The PDK used here is IHP SG13G2 with a modified .lib file: the timing, capacitance and power values were changed, while the .lef, .gds and wire RC files are unchanged. All results below are for the modified .lib, and differ from what the original PDK gives.

### src/rtl/fifo_stream_drain.sv
// fifo_stream_drain: turns the built-in FIFO's rd_en / next-cycle dout protocol
// into a valid/ready stream through a 2-entry skid buffer with credit-based reads.
module fifo_stream_drain #(
    parameter int Width      = 18,
    parameter int CountWidth = 16
) (
    input  logic                  clk,
    input  logic                  rst_n,
    input  logic                  enable,
    input  logic [Width-1:0]      fifo_dout,
    input  logic                  fifo_valid,
    input  logic                  fifo_empty,
    output logic                  fifo_rd_en,
    output logic [Width-1:0]      m_data,
    output logic                  m_valid,
    input  logic                  m_ready,
    output logic [CountWidth-1:0] word_count,
    output logic                  proto_err
);

    logic [1:0]       occ;
    logic             inflight;
    logic [Width-1:0] mem [2];
    logic             head;
    logic             tail;
    logic             pop;
    logic             capture;
    logic [2:0]       credit;

    assign m_valid = (occ != 2'd0);
    assign m_data  = mem[head];
    assign pop     = m_valid & m_ready;
    assign capture = fifo_valid & inflight;

    // Slots spoken for next cycle: held entries plus the pending read, less the pop.
    assign credit = {1'b0, occ} + {2'b00, inflight} - {2'b00, pop};

    assign fifo_rd_en = rst_n & enable & ~fifo_empty & (credit < 3'd2);

    // Skid storage: captured words land at the tail slot.
    always_ff @(posedge clk) begin
        if (capture) begin
            mem[tail] <= fifo_dout;
        end
    end

    // Occupancy, pointers, read tracking, delivery count and error flag.
    always_ff @(posedge clk or negedge rst_n) begin
        if (!rst_n) begin
            occ        <= 2'd0;
            inflight   <= 1'b0;
            head       <= 1'b0;
            tail       <= 1'b0;
            word_count <= '0;
            proto_err  <= 1'b0;
        end else begin
            inflight <= fifo_rd_en;
            if (capture) begin
                tail <= ~tail;
            end
            if (pop) begin
                head       <= ~head;
                word_count <= word_count + 1'b1;
            end
            unique case ({capture, pop})
                2'b10:   occ <= occ + 2'd1;
                2'b01:   occ <= occ - 2'd1;
                default: occ <= occ;
            endcase
            // Unsolicited data or a missing response both break the read contract.
            if (fifo_valid ^ inflight) begin
                proto_err <= 1'b1;
            end
        end
    end

endmodule

### config.mk
export PLATFORM = ihp-sg13g2
export DESIGN_NAME = fifo_stream_drain
export DESIGN_NICKNAME = d
export VERILOG_FILES = /design/src/rtl/fifo_stream_drain.sv
export SDC_FILE = /design/constraint.sdc
export NUM_CORES = 1
export LEC_CHECK = 0
export BUFFER_PORTS_ARGS = -buffer_cell sg13g2_buf_4
export CAP_MARGIN = 20
export CORE_MARGIN = 25
export CORE_UTILIZATION = 49
export DETAILED_ROUTE_END_ITERATION = 6
export LIB_FILES = /design/modified/sg13g2_stdcell_typ_1p20V_25C.lib
export PLACE_DENSITY = 0.75
export SYNTH_ARGS = -nofsm -noshare
export SYNTH_HDL_FRONTEND = slang
export SYNTH_SLANG_ARGS = --single-unit
### constraint.sdc
create_clock -name clk -period 1.5 [get_ports clk]
set_input_delay 0.3 -clock clk [delete_from_list [all_inputs] [get_ports clk]]
set_output_delay 0.3 -clock clk [all_outputs]
set_load 0.01 [all_outputs]
### ihp-sg13g2_excerpts/config.mk
# Excerpt of ihp-sg13g2/config.mk
# The design's config.mk overrides what is set with ?=.
export DONT_USE_CELLS += \
sg13g2_lgcp_1 \
sg13g2_sighold \
sg13g2_slgcp_1 \
sg13g2_dfrbp_2
export CORE_MARGIN ?= 17.5
export PLACE_DENSITY ?= 0.65
export MIN_ROUTING_LAYER    ?= Metal2
export MAX_ROUTING_LAYER    ?= Metal5
### ihp-sg13g2_excerpts/tech.lef
# Excerpt of ihp-sg13g2/lef/sg13g2_tech.lef
LAYER Metal2
  TYPE ROUTING ;
  DIRECTION VERTICAL ;
  PITCH 0.48 ;
  WIDTH 0.20 ;
END Metal2
LAYER Metal3
  TYPE ROUTING ;
  DIRECTION HORIZONTAL ;
  PITCH 0.42 ;
  WIDTH 0.20 ;
END Metal3
LAYER Metal4
  TYPE ROUTING ;
  DIRECTION VERTICAL ;
  PITCH 0.48 ;
  WIDTH 0.20 ;
END Metal4
LAYER Metal5
  TYPE ROUTING ;
  DIRECTION HORIZONTAL ;
  PITCH 0.42 ;
  WIDTH 0.20 ;
END Metal5
# Excerpt of ihp-sg13g2/lef/sg13g2_stdcell.lef
SITE CoreSite
  CLASS CORE ;
  SIZE 0.48 BY 3.78 ;
END CoreSite
### ihp-sg13g2_excerpts/setRC.tcl
# Excerpt of ihp-sg13g2/setRC.tcl
# Resistance in kohm and capacitance in pF, per um of wire. Final timing uses extracted values instead.
set_layer_rc -layer Metal2 -resistance 2.53519E-03 -capacitance 1.69121E-04
set_layer_rc -layer Metal3 -resistance 1.54329E-03 -capacitance 1.82832E-04
set_layer_rc -layer Metal4 -resistance 6.31424E-04 -capacitance 1.66454E-04
set_layer_rc -layer Metal5 -resistance 6.84051E-04 -capacitance 8.57431E-05
set_wire_rc -signal -resistance 2.07259E-03 -capacitance 1.73072E-04
set_wire_rc -clock -resistance 2.48603E-03 -capacitance 1.44812E-04
### ihp-sg13g2_excerpts/modified/cells.lib
/* modified .lib: these are not the original PDK's values */
/* Excerpt of the modified library that the flow read. Cells: for some kinds of gate, the type with
   the most instances after synthesis (run 1). Some cells of the worst setup path after layout (run
   1) are included. Some of that path's arcs have their delay table, with only the index points near
   the path's slews and loads. Of an arc's conditions, only those that set its delay on the path are
   kept. Further tables are examples, with their first few index points only. Other cells,
   attributes and tables are omitted. */
/* /design/modified/sg13g2_stdcell_typ_1p20V_25C.lib (modified) */
library (sg13g2_stdcell_typ_1p20V_25C) {
  delay_model : table_lookup;
  capacitive_load_unit (1,pf);
  leakage_power_unit : "1pW";
  time_unit : "1ns";
  voltage_unit : "1V";
  nom_voltage : 1.2;
  power_lut_template (POWER_7x7ds1) {
    variable_1 : input_transition_time;
    variable_2 : total_output_net_capacitance;
  }
  lu_table_template (TIMING_DELAY_7x7ds1) {
    variable_1 : input_net_transition;
    variable_2 : total_output_net_capacitance;
  }
  power_lut_template (passive_POWER_7x1ds1) {
    variable_1 : input_transition_time;
  }
  cell (sg13g2_a21o_1) {
    area : 12.7008;
    cell_leakage_power : 66.4843;
    pin (X) {
      direction : "output";
      function : "((A1*A2)+B1)";
      timing () {
        related_pin : "A1";
        timing_sense : positive_unate;
        timing_type : combinational;
        cell_rise (TIMING_DELAY_7x7ds1) {
          index_1 ("0.0186, 0.0966");
          index_2 ("0.001, 0.0234");
          values ( \
            "0.0791533, 0.148431", \
            "0.11431, 0.18371" \
          );
        }
      }
    }
    pin (A1) {
      direction : "input";
      capacitance : 0.00266323;
    }
    pin (A2) {
      direction : "input";
      capacitance : 0.00275119;
    }
    pin (B1) {
      direction : "input";
      capacitance : 0.002579;
    }
  }
  cell (sg13g2_and3_1) {
    area : 12.7008;
    cell_leakage_power : 86.5306;
    pin (X) {
      direction : "output";
      function : "(A*B*C)";
      timing () {
        related_pin : "A";
        timing_sense : positive_unate;
        timing_type : combinational;
        cell_rise (TIMING_DELAY_7x7ds1) {
          index_1 ("0.0186, 0.0966, 0.174");
          index_2 ("0.001, 0.0234");
          values ( \
            "0.0566373, 0.10427", \
            "0.076671, 0.124625", \
            "0.0912549, 0.140176" \
          );
        }
      }
    }
    pin (A) {
      direction : "input";
      capacitance : 0.001775;
    }
    pin (B) {
      direction : "input";
      capacitance : 0.00176009;
    }
    pin (C) {
      direction : "input";
      capacitance : 0.00176574;
    }
  }
  cell (sg13g2_buf_1) {
    area : 7.2576;
    pin (X) {
      direction : "output";
      function : "A";
      timing () {
        related_pin : "A";
        timing_sense : positive_unate;
        timing_type : combinational;
        cell_rise (TIMING_DELAY_7x7ds1) {
          index_1 ("0.0966, 0.174");
          index_2 ("0.0234, 0.039, 0.0648");
          values ( \
            "0.101475, 0.131155, 0.179989", \
            "0.11613, 0.145753, 0.19467" \
          );
        }
      }
    }
    pin (A) {
      direction : "input";
      capacitance : 0.00205968;
    }
  }
  cell (sg13g2_buf_2) {
    area : 9.072;
    cell_leakage_power : 128.897;
    pin (X) {
      direction : "output";
      function : "A";
    }
    pin (A) {
      direction : "input";
      capacitance : 0.00238353;
    }
  }
  cell (sg13g2_buf_4) {
    area : 14.5152;
    pin (X) {
      direction : "output";
      function : "A";
      timing () {
        related_pin : "A";
        timing_sense : positive_unate;
        timing_type : combinational;
        cell_fall (TIMING_DELAY_7x7ds1) {
          index_1 ("0.0186, 0.0966");
          index_2 ("0.001, 0.0936, 0.156");
          values ( \
            "0.0424623, 0.0861193, 0.1102", \
            "0.0678947, 0.112237, 0.136425" \
          );
        }
      }
    }
    pin (A) {
      direction : "input";
      capacitance : 0.00336896;
    }
  }
  cell (sg13g2_dfrbpq_1) {
    area : 48.9888;
    cell_leakage_power : 382.887;
    pin (Q) {
      direction : "output";
      function : "IQ";
      timing () {
        related_pin : "CLK";
        timing_sense : non_unate;
        timing_type : rising_edge;
        cell_rise (TIMING_DELAY_7x7ds1) {
          index_1 ("0.0186, 0.0966");
          index_2 ("0.001, 0.0234, 0.039, 0.0648");
          values ( \
            "0.154749, 0.21934, 0.262223, 0.333375", \
            "0.191944, 0.257105, 0.300103, 0.3709" \
          );
        }
      }
    }
    pin (CLK) {
      direction : "input";
      capacitance : 0.0026312;
      internal_power () {
        rise_power (passive_POWER_7x1ds1) {
          index_1 ("0.0186, 0.0966");
          values ( \
            "0.0123724, 0.0119398" \
          );
        }
      }
    }
    pin (D) {
      direction : "input";
      capacitance : 0.00134864;
    }
    pin (RESET_B) {
      direction : "input";
      capacitance : 0.00483233;
    }
    ff (IQ,IQN) {
      clear : "RESET_B'";
      clocked_on : "CLK";
      next_state : "D";
    }
  }
  cell (sg13g2_inv_1) {
    area : 5.4432;
    cell_leakage_power : 42.8422;
    pin (Y) {
      direction : "output";
      function : "!(A)";
      timing () {
        related_pin : "A";
        timing_sense : negative_unate;
        timing_type : combinational;
        cell_rise (TIMING_DELAY_7x7ds1) {
          index_1 ("0.0186, 0.0966, 0.174");
          index_2 ("0.001, 0.0234, 0.039");
          values ( \
            "0.0180969, 0.0747093, 0.112761", \
            "0.0350534, 0.112094, 0.151661", \
            "0.0435242, 0.141706, 0.185889" \
          );
        }
      }
    }
    pin (A) {
      direction : "input";
      capacitance : 0.00212191;
    }
  }
  cell (sg13g2_mux2_1) {
    area : 18.144;
    cell_leakage_power : 147.803;
    pin (X) {
      direction : "output";
      function : "(!S*A0)+(S*A1)";
      timing () {
        related_pin : "S";
        timing_sense : negative_unate;
        timing_type : combinational;
        when : "(A0 * !A1)";
        cell_fall (TIMING_DELAY_7x7ds1) {
          index_1 ("0.0966, 0.174");
          index_2 ("0.001, 0.0234");
          values ( \
            "0.125554, 0.173738", \
            "0.141084, 0.189182" \
          );
        }
      }
      internal_power () {
        related_pin : "S";
        rise_power (POWER_7x7ds1) {
          index_1 ("0.0186, 0.0966");
          index_2 ("0.001, 0.0234");
          values ( \
            "0.015249, 0.0158884", \
            "0.0150955, 0.0157025" \
          );
        }
      }
    }
    pin (A0) {
      direction : "input";
      capacitance : 0.00275274;
    }
    pin (A1) {
      direction : "input";
      capacitance : 0.00285576;
    }
    pin (S) {
      direction : "input";
      capacitance : 0.00499981;
    }
  }
  cell (sg13g2_nand2_1) {
    area : 7.2576;
    cell_leakage_power : 56.8719;
    pin (Y) {
      direction : "output";
      function : "!(A*B)";
      timing () {
        related_pin : "A";
        timing_sense : negative_unate;
        timing_type : combinational;
        cell_rise (TIMING_DELAY_7x7ds1) {
          index_1 ("0.0186, 0.0966");
          index_2 ("0.001, 0.0234");
          values ( \
            "0.0120405, 0.046036", \
            "0.023164, 0.0686419" \
          );
        }
      }
    }
    pin (A) {
      direction : "input";
      capacitance : 0.00285707;
    }
    pin (B) {
      direction : "input";
      capacitance : 0.00294834;
    }
  }
  cell (sg13g2_nor2_1) {
    area : 7.2576;
    cell_leakage_power : 55.5587;
    pin (Y) {
      direction : "output";
      function : "!(A+B)";
      timing () {
        related_pin : "A";
        timing_sense : negative_unate;
        timing_type : combinational;
        cell_rise (TIMING_DELAY_7x7ds1) {
          index_1 ("0.0186, 0.0966, 0.174");
          index_2 ("0.001, 0.0234, 0.039");
          values ( \
            "0.0289441, 0.119313, 0.18126", \
            "0.0452713, 0.140788, 0.202943", \
            "0.0541429, 0.159525, 0.222474" \
          );
        }
      }
    }
    pin (A) {
      direction : "input";
      capacitance : 0.00291905;
    }
    pin (B) {
      direction : "input";
      capacitance : 0.0028023;
    }
  }
  cell (sg13g2_o21ai_1) {
    area : 9.072;
    cell_leakage_power : 53.1888;
    pin (Y) {
      direction : "output";
      function : "!((A1+A2)*B1)";
      timing () {
        related_pin : "A1";
        timing_sense : negative_unate;
        timing_type : combinational;
        cell_rise (TIMING_DELAY_7x7ds1) {
          index_1 ("0.0186, 0.0966, 0.174");
          index_2 ("0.001, 0.0234, 0.039");
          values ( \
            "0.046789, 0.156539, 0.231689", \
            "0.0667438, 0.179222, 0.25457", \
            "0.0797188, 0.198635, 0.274259" \
          );
        }
      }
    }
    pin (A1) {
      direction : "input";
      capacitance : 0.00266352;
    }
    pin (A2) {
      direction : "input";
      capacitance : 0.00263907;
    }
    pin (B1) {
      direction : "input";
      capacitance : 0.00253561;
    }
  }
  cell (sg13g2_or2_2) {
    area : 10.8864;
    cell_leakage_power : 75.6535;
    pin (X) {
      direction : "output";
      function : "(A+B)";
      timing () {
        related_pin : "A";
        timing_sense : positive_unate;
        timing_type : combinational;
        cell_rise (TIMING_DELAY_7x7ds1) {
          index_1 ("0.0186, 0.0966");
          index_2 ("0.001, 0.0468, 0.078");
          values ( \
            "0.035286, 0.0732391, 0.0963757", \
            "0.0573047, 0.095665, 0.118793" \
          );
        }
      }
    }
    pin (A) {
      direction : "input";
      capacitance : 0.00211224;
    }
    pin (B) {
      direction : "input";
      capacitance : 0.00196392;
    }
  }
  cell (sg13g2_tiehi) {
    area : 7.2576;
    cell_leakage_power : 22.6458;
    pin (L_HI) {
      direction : "output";
      function : "1";
    }
  }
  cell (sg13g2_xnor2_1) {
    area : 14.5152;
    cell_leakage_power : 146.075;
    pin (Y) {
      direction : "output";
      function : "!(A^B)";
      timing () {
        related_pin : "A";
        timing_sense : non_unate;
        timing_type : combinational;
        cell_rise (TIMING_DELAY_7x7ds1) {
          index_1 ("0.0186, 0.0966, 0.174");
          index_2 ("0.001, 0.0234, 0.039");
          values ( \
            "0.0386212, 0.132355, 0.196206", \
            "0.0581758, 0.155194, 0.219304", \
            "0.0703235, 0.174921, 0.239585" \
          );
        }
      }
      internal_power () {
        related_pin : "B";
        rise_power (POWER_7x7ds1) {
          index_1 ("0.0186, 0.0966");
          index_2 ("0.001, 0.0234, 0.039");
          values ( \
            "0.0133638, 0.0133083, 0.0130051", \
            "0.0127973, 0.0130622, 0.0129978" \
          );
        }
      }
    }
    pin (A) {
      direction : "input";
      capacitance : 0.0053407;
    }
    pin (B) {
      direction : "input";
      capacitance : 0.00483389;
    }
  }
}
Results with the modified .lib:
Cells and area after synthesis (run 1), for the excerpt's cell types
Instances and area: dfrbpq_1 (count 58, area of all instances 2841.4 um2); mux2_1 (count 54, area of all instances 979.8 um2); xnor2_1 (count 15, area of all instances 217.7 um2); nand2_1 (count 9, area of all instances 65.3 um2); nor2_1 (count 5, area of all instances 36.3 um2); buf_2 (count 4, area of all instances 36.3 um2); inv_1 (count 4, area of all instances 21.8 um2); o21ai_1 (count 3, area of all instances 27.2 um2); buf_4 (count 2, area of all instances 29.0 um2); a21o_1 (count 2, area of all instances 25.4 um2); and3_1 (count 2, area of all instances 25.4 um2); buf_1 (count 2, area of all instances 14.5 um2); or2_2 (count 1, area of all instances 10.9 um2); tiehi (count 1, area of all instances 7.3 um2); other types (9) (count 23, area of all instances 268.5 um2); all cells (count 185, area of all instances 4606.8 um2).

Slew, load and delay along the final worst setup path (run 1)
Extracted parasitics: loads include the wires, and delays are computed at the effective capacitance, not at the whole load.

Kind: flip-flop to output port. Clock arrival at the launching flip-flop: 0.2011 ns.

Arcs: dfrbpq_1 (pins CLK->Q, edge in and out rise->rise, input wire delay 0.0000 ns, slew at the input 0.0173 ns, fanout 5, output load 0.0282 pF, cell delay 0.2317 ns); buf_1 (pins A->X, edge in and out rise->rise, input wire delay 0.0002 ns, slew at the input 0.1190 ns, fanout 8, output load 0.0595 pF, cell delay 0.1729 ns); mux2_1 (pins S->X, edge in and out rise->fall, input wire delay 0.0016 ns, slew at the input 0.1677 ns, fanout 1, output load 0.0069 pF, cell delay 0.1524 ns); buf_4 (pins A->X, edge in and out fall->fall, input wire delay 0.0001 ns, slew at the input 0.0326 ns, fanout 1, output load 0.0133 pF, cell delay 0.0528 ns).

Arrival: 0.8130 ns. Required time: 1.2000 ns. Path slack: 0.3870 ns.

Results with the modified .lib:
==> flow_summary.toml, run 1 <==
[timing]
hold_violations = 0
fmax_ghz = 0.898
whs_ns = 0.223
slew_violations = 0
worst_pin_slew_ns = 0.310
setup-tns-final_ns = 0
drv_fanout = 1
skew_ns = 0.00231
relSlewSlack_pct = 87.6
rsz0062_at_grt = "false"
fin_crit_sh_pct = 74.2
post-route-min-period_ns = 1.11
final-setup-viol-count = 0

[worst_setup_path]
crit_type = "reg2out"
start_kind = "flop"
slowest_stage = "dfrbpq_1"
path_max_fanout = 8
cp_cell_sequence = "buf_1, mux2_1, buf_4"
worstPathArrival_ns = 0.81
worst-path-buf-inv = 2
crit_family = "flip-flops"
cp.required_ns = 1.20
slowest_delay_ns = 0.23
endpoint_kind = "output port"

[global_routing]
grt_pass1_vias = 1805
overflow = 0
grt_max_degree = 17
grt_pass1_wl_um = 12200
track_usage_pct = 5.36
antenna_found_initial = 0

[drt]
via_per_inst = 5.14
dr.first_iter.drc_count = 51
wl_um = 7780
drcViolationCount = 0
post_drt_wl_per_cell_um = 25.6
firstDrtPassIters = 4
vias = 1564
postRouteAntennaNets = 0

[logic_synthesis]
netlist-cell-type-count = 23
yosys-top-cells-area = "dfrbpq_1 62%, mux2_1 21%, xnor2_1 4.7%"
yosys_warnings = 1
seq_area_frac_synth_pct = 61.7
synth_top_cell_area_share_pct = 61.7
ys_ff_latch = 58
synth.most_common_cell = "dfrbpq_1"
syn_avg_cell_area_sq_um = 24.9
synth-main-ff-cell = "dfrbpq_1"
yosys-top-cells-count = "58 x dfrbpq_1, 54 x mux2_1, 15 x xnor2_1, 9 x nand2_1, 6 x nand3_1"
syn_inst = 185
syn_area_sq_mm = 0.00461
yosys.area.top_type = "dfrbpq_1"

[pwr]
irDropWorstVdd_v = 0.00975
p_leak_uw = 0.118
p_per_area_mw_per_mm2 = 998
power.switching_uw = 1040
p_int_uw = 5110
netSwitchingFraction_pct = 17.0
seq_power_share_pct = 55.2
combPwrFrac_pct = 25.7
power_frac_clock_pct = 19.1
fin_total_pwr_uw = 6150

[clock_tree]
cts_hold_buf = 0
postCtsSetupRepairBufs = 0
h-tree-depth = 4
cts_tree = "built"
clk_pin_slew_ns = 0.02
cts-resized-gates = 0
cts_buffers = 17
clock_sinks = 58
clk_latency_ns = 0.20
cts_buffer_depth = 2
root_buffer = "buf_4"

[outcome]
violations = "fanout limit"
status = "finished with violations"

[floorplan]
io_pins = 61
coreArea_sq_mm = 0.00912
die-width_um = 147
nWellTaps = 0
num_rows = 25
die_h_um = 147
die_area_sq_mm = 0.0216
initial_utilization_pct = 50.5

[place]
io_buffer_count = 60
place_congestion = 0.509
dpl.hpwl_um = 6370
dp.cells = 281
dpl_cell_area_sq_mm = 0.00572

[final_layout]
nNetsFinal = 324
fin_area_sq_mm = 0.00616
area_growth_pct = 33.8
num_antenna_cells = 0
stdcell_count = 304
drive_gt1_share_pct = 28.3

[run]
maxCapViolCount = 0

[hold_path]
hp-class = "in2reg"
layout make-up:
type / count / area (sq um)
timing repair buffer: 69 / 936
sequential: 58 / 2840
multi-input combinational: 114 / 1660
inverter: 4 / 21.8
clock buffer: 23 / 446
fill: 414 / 2950
tie: 36 / 261
power by group through the flow:
stage                     clock network (uW)  registers (uW)  logic, uW
final                                   1170            3390       1580
after floorplan                            0            3340       1050
after global routing                    1280            3450       1700
after detailed placement                   0            3410       1620
after global placement                     0            3400       1600
after CTS                               1200            3400       1630
layer usage:
layer | global-route usage [%] | wire [um] | vias to the layer above
Metal2 | 14.0 | 4320 | 669
Metal1 | - | - | 886
Metal4 | 0 | 125 | 0
Metal5 | 0 | 0 | -
Metal3 | 8.11 | 3330 | 9
tightest hold or removal path: stages:
cell     delay, ns
buf_4         0.04
nand4_1       0.02
a21oi_1       0.03
path summary, 6_finish.rpt:
path | cells past startpoint | start | slack, ns | endpoint
min in group asynchronous | 1 | rst_n | 0.27 | word_count[10]$_DFFE_PN0P_
max in group asynchronous | 2 | rst_n | 1.04 | head$_DFFE_PN0P_
min reg2reg | 1 | word_count[15]$_DFFE_PN0P_ | 0.26 | word_count[15]$_DFFE_PN0P_
max reg2reg | 4 | occ[1]$_DFFE_PN0P_ | 0.56 | word_count[13]$_DFFE_PN0P_
max | 3 | head$_DFFE_PN0P_ | 0.39 | m_data[12]
min | 3 | enable | 0.22 | inflight$_DFF_PN0_
cells in the final DEF (no fill, tap or decap), drive strengths merged:
cell type and instances:
xnor2 15, and2 1, tiehi 36, nor2 5, dfrbpq 58, mux2 54, a21oi 2, nand3 6
xor2 4, buf 92, a21o 2, nand4 4, and4 1, or2 2, nor4 2, inv 4
and3 2, nand2 9, nor3 2, o21ai 3
flip-flops by register name, indices dropped and copies added (netlist names):
name and cells:
mem 36, word_count 16, head 1, tail 1
proto_err 1, inflight 1, occ 2
metrics by stage:
stage / utilization [%] / worst slack [ns]
finish: 67.6 / 0.387
global route: 67.6 / 0.316
CTS: 67.6 / 0.361
detailed placement: 62.7 / 0.486
global placement: 62.7 / 0.511
floorplan: - / 0.647
logic make-up after synthesis:
kind of cell	share of synthesized area [%]
AO/OA/AOI/OAI	1.54
XOR/XNOR	5.99
buffers and inverters	2.21
flip-flops	61.7
multiplexers	21.3
other	0.158
AND/OR/NAND/NOR	7.17
No activity file was read; power rests on OpenSTA's default activity.
==> run 2: changes to the inputs <==
- clock period: 1.5 -> 1.1 ns (I/O delays scaled with it)
Results with the modified .lib:
==> run 2 against run 1 <==
Against the previous run: the run still ends with fanout limit unresolved; critical endpoint is now m_data[0]; flip-flop and latch count unchanged; register-to-register slack got worse by 0.32 ns; largest power group unchanged; combinational power rose by 39%.
==> flow_summary.toml, run 2 (synthesis results as in run 1) <==
[outcome]
status = "finished with violations"
violations = "fanout limit"

[pwr]
p_per_area_mw_per_mm2 = 1360
p_leak_uw = 0.117
seq_power_share_pct = 54.9
power.switching_uw = 1480
combPwrFrac_pct = 26.0
irDropWorstVdd_v = 0.0143
netSwitchingFraction_pct = 17.5
p_int_uw = 6980
fin_total_pwr_uw = 8460
power_frac_clock_pct = 19.1

[clock_tree]
clk_latency_ns = 0.20
cts_tree = "built"
cts_buffers = 17
cts_buffer_depth = 2
cts-resized-gates = 0
clk_pin_slew_ns = 0.02
clock_sinks = 58
root_buffer = "buf_4"
postCtsSetupRepairBufs = 0
cts_hold_buf = 0
h-tree-depth = 4

[drt]
wl_um = 8030
postRouteAntennaNets = 0
vias = 1592
dr.first_iter.drc_count = 76
post_drt_wl_per_cell_um = 26.2
drcViolationCount = 0
via_per_inst = 5.20
firstDrtPassIters = 4

[worst_setup_path]
endpoint_kind = "output port"
start_kind = "flop"
crit_type = "reg2out"
crit_family = "flip-flops"
path_max_fanout = 6
slowest_delay_ns = 0.24
worstPathArrival_ns = 0.77
crit_path_start = "head$_DFFE_PN0P_"
slowest_stage = "dfrbpq_1"
cp_cell_sequence = "buf_1, mux2_1, buf_4"
worstReg2RegStart = "occ[1]$_DFFE_PN0P_"
cp.required_ns = 0.88
worst-path-buf-inv = 2

[timing]
final-setup-viol-count = 0
worst_pin_slew_ns = 0.205
relSlewSlack_pct = 91.8
rsz0062_at_grt = "false"
slew_violations = 0
fmax_ghz = 1.01
fin_crit_sh_pct = 90.0
drv_fanout = 1
hold_violations = 0
skew_ns = 0.00205
setup-tns-final_ns = 0
post-route-min-period_ns = 0.990

[final_layout]
reg_top3 = "mem (36), word_count (16), occ (2)"
final_common_cell = "buf_4"
nNetsFinal = 326
num_antenna_cells = 0
area_growth_pct = 34.9
drive_gt1_share_pct = 29.4
layout_common_cells = "61 x buf_4, 58 x dfrbpq_1, 54 x mux2_1"
fin_area_sq_mm = 0.00621
fin_util_pct = 68.2
largest_reg_flops = 36
top_register = "mem"
n_fill_cell = 426

[hold_path]
hp-class = "in2reg"
min_from = "enable"

[floorplan]
nWellTaps = 0
die_h_um = 147
coreArea_sq_mm = 0.00912
die-width_um = 147
die_area_sq_mm = 0.0216
num_rows = 25
io_pins = 61
initial_utilization_pct = 50.5

[global_routing]
track_usage_pct = 5.53
overflow = 0
grt_pass1_vias = 1845
antenna_found_initial = 0
grt_pass1_wl_um = 12700
grt_max_degree = 17

[run]
maxCapViolCount = 0

[place]
io_buffer_count = 60
place_congestion = 0.526
dpl_cell_area_sq_mm = 0.00577
dpl.hpwl_um = 6370
-- run 2: cell count changes in the layout (fill, tap and decap cells not counted), sizes merged --
| cell | change |
|---|---|
| buf | +2 |
-- run 2: tightest hold or removal path, stage by stage --
cell,delay (ns)
buf_4,0.04
nand4_1,0.02
a21oi_1,0.03
-- run 2: final cells by class --
class | instances | area, sq um | share of cell area, %
Timing Repair Buffer | 71 | 987 | 15.9
Sequential cell | 58 | 2840 | 45.7
Tie cell | 36 | 261 | 4.20
Inverter | 4 | 21.8 | 0.350
Multi-Input combinational cell | 114 | 1660 | 26.7
Clock buffer | 23 | 446 | 7.18
-- run 2: power by group through the flow --
stage               sequential, uW  clock, uW  combinational (uW)
finish                        4650       1610                2200
global route                  4720       1750                2350
CTS                           4660       1650                2240
detailed placement            4680          0                2230
global placement              4650          0                2190
floorplan                     4550          0                1430
-- run 2: per-stage QoR --
step | instances | setup WS (ns) | hold WS [ns]
5_1_grt | 306 | 0.0281 | 0.138
3_5_place_dp | 283 | 0.233 | 0.251
2_1_floorplan | 220 | 0.342 | 0.248
6_report | 306 | 0.110 | 0.144
3_3_place_gp | 283 | 0.261 | 0.248
4_1_cts | 306 | 0.0758 | 0.134
-- run 2: metal layers --
metal,routed length (um),GRT usage (%),vias up
Metal1,-,-,900
Metal2,4640,14.9,692
Metal3,3380,8.06,0
Metal4,0,0,0
Metal5,0,0,-
-- run 2: final timing paths --
path / endpoint / slack, ns / depth (start not counted)
setup / recovery: m_data[0] / 0.11 / 3
hold / removal: inflight$_DFF_PN0_ / 0.14 / 3
setup reg to reg: word_count[13]$_DFFE_PN0P_ / 0.24 / 4
hold reg to reg: word_count[15]$_DFFE_PN0P_ / 0.25 / 1
max in group asynchronous: word_count[0]$_DFFE_PN0P_ / 0.62 / 3
min in group asynchronous: word_count[15]$_DFFE_PN0P_ / 0.18 / 1
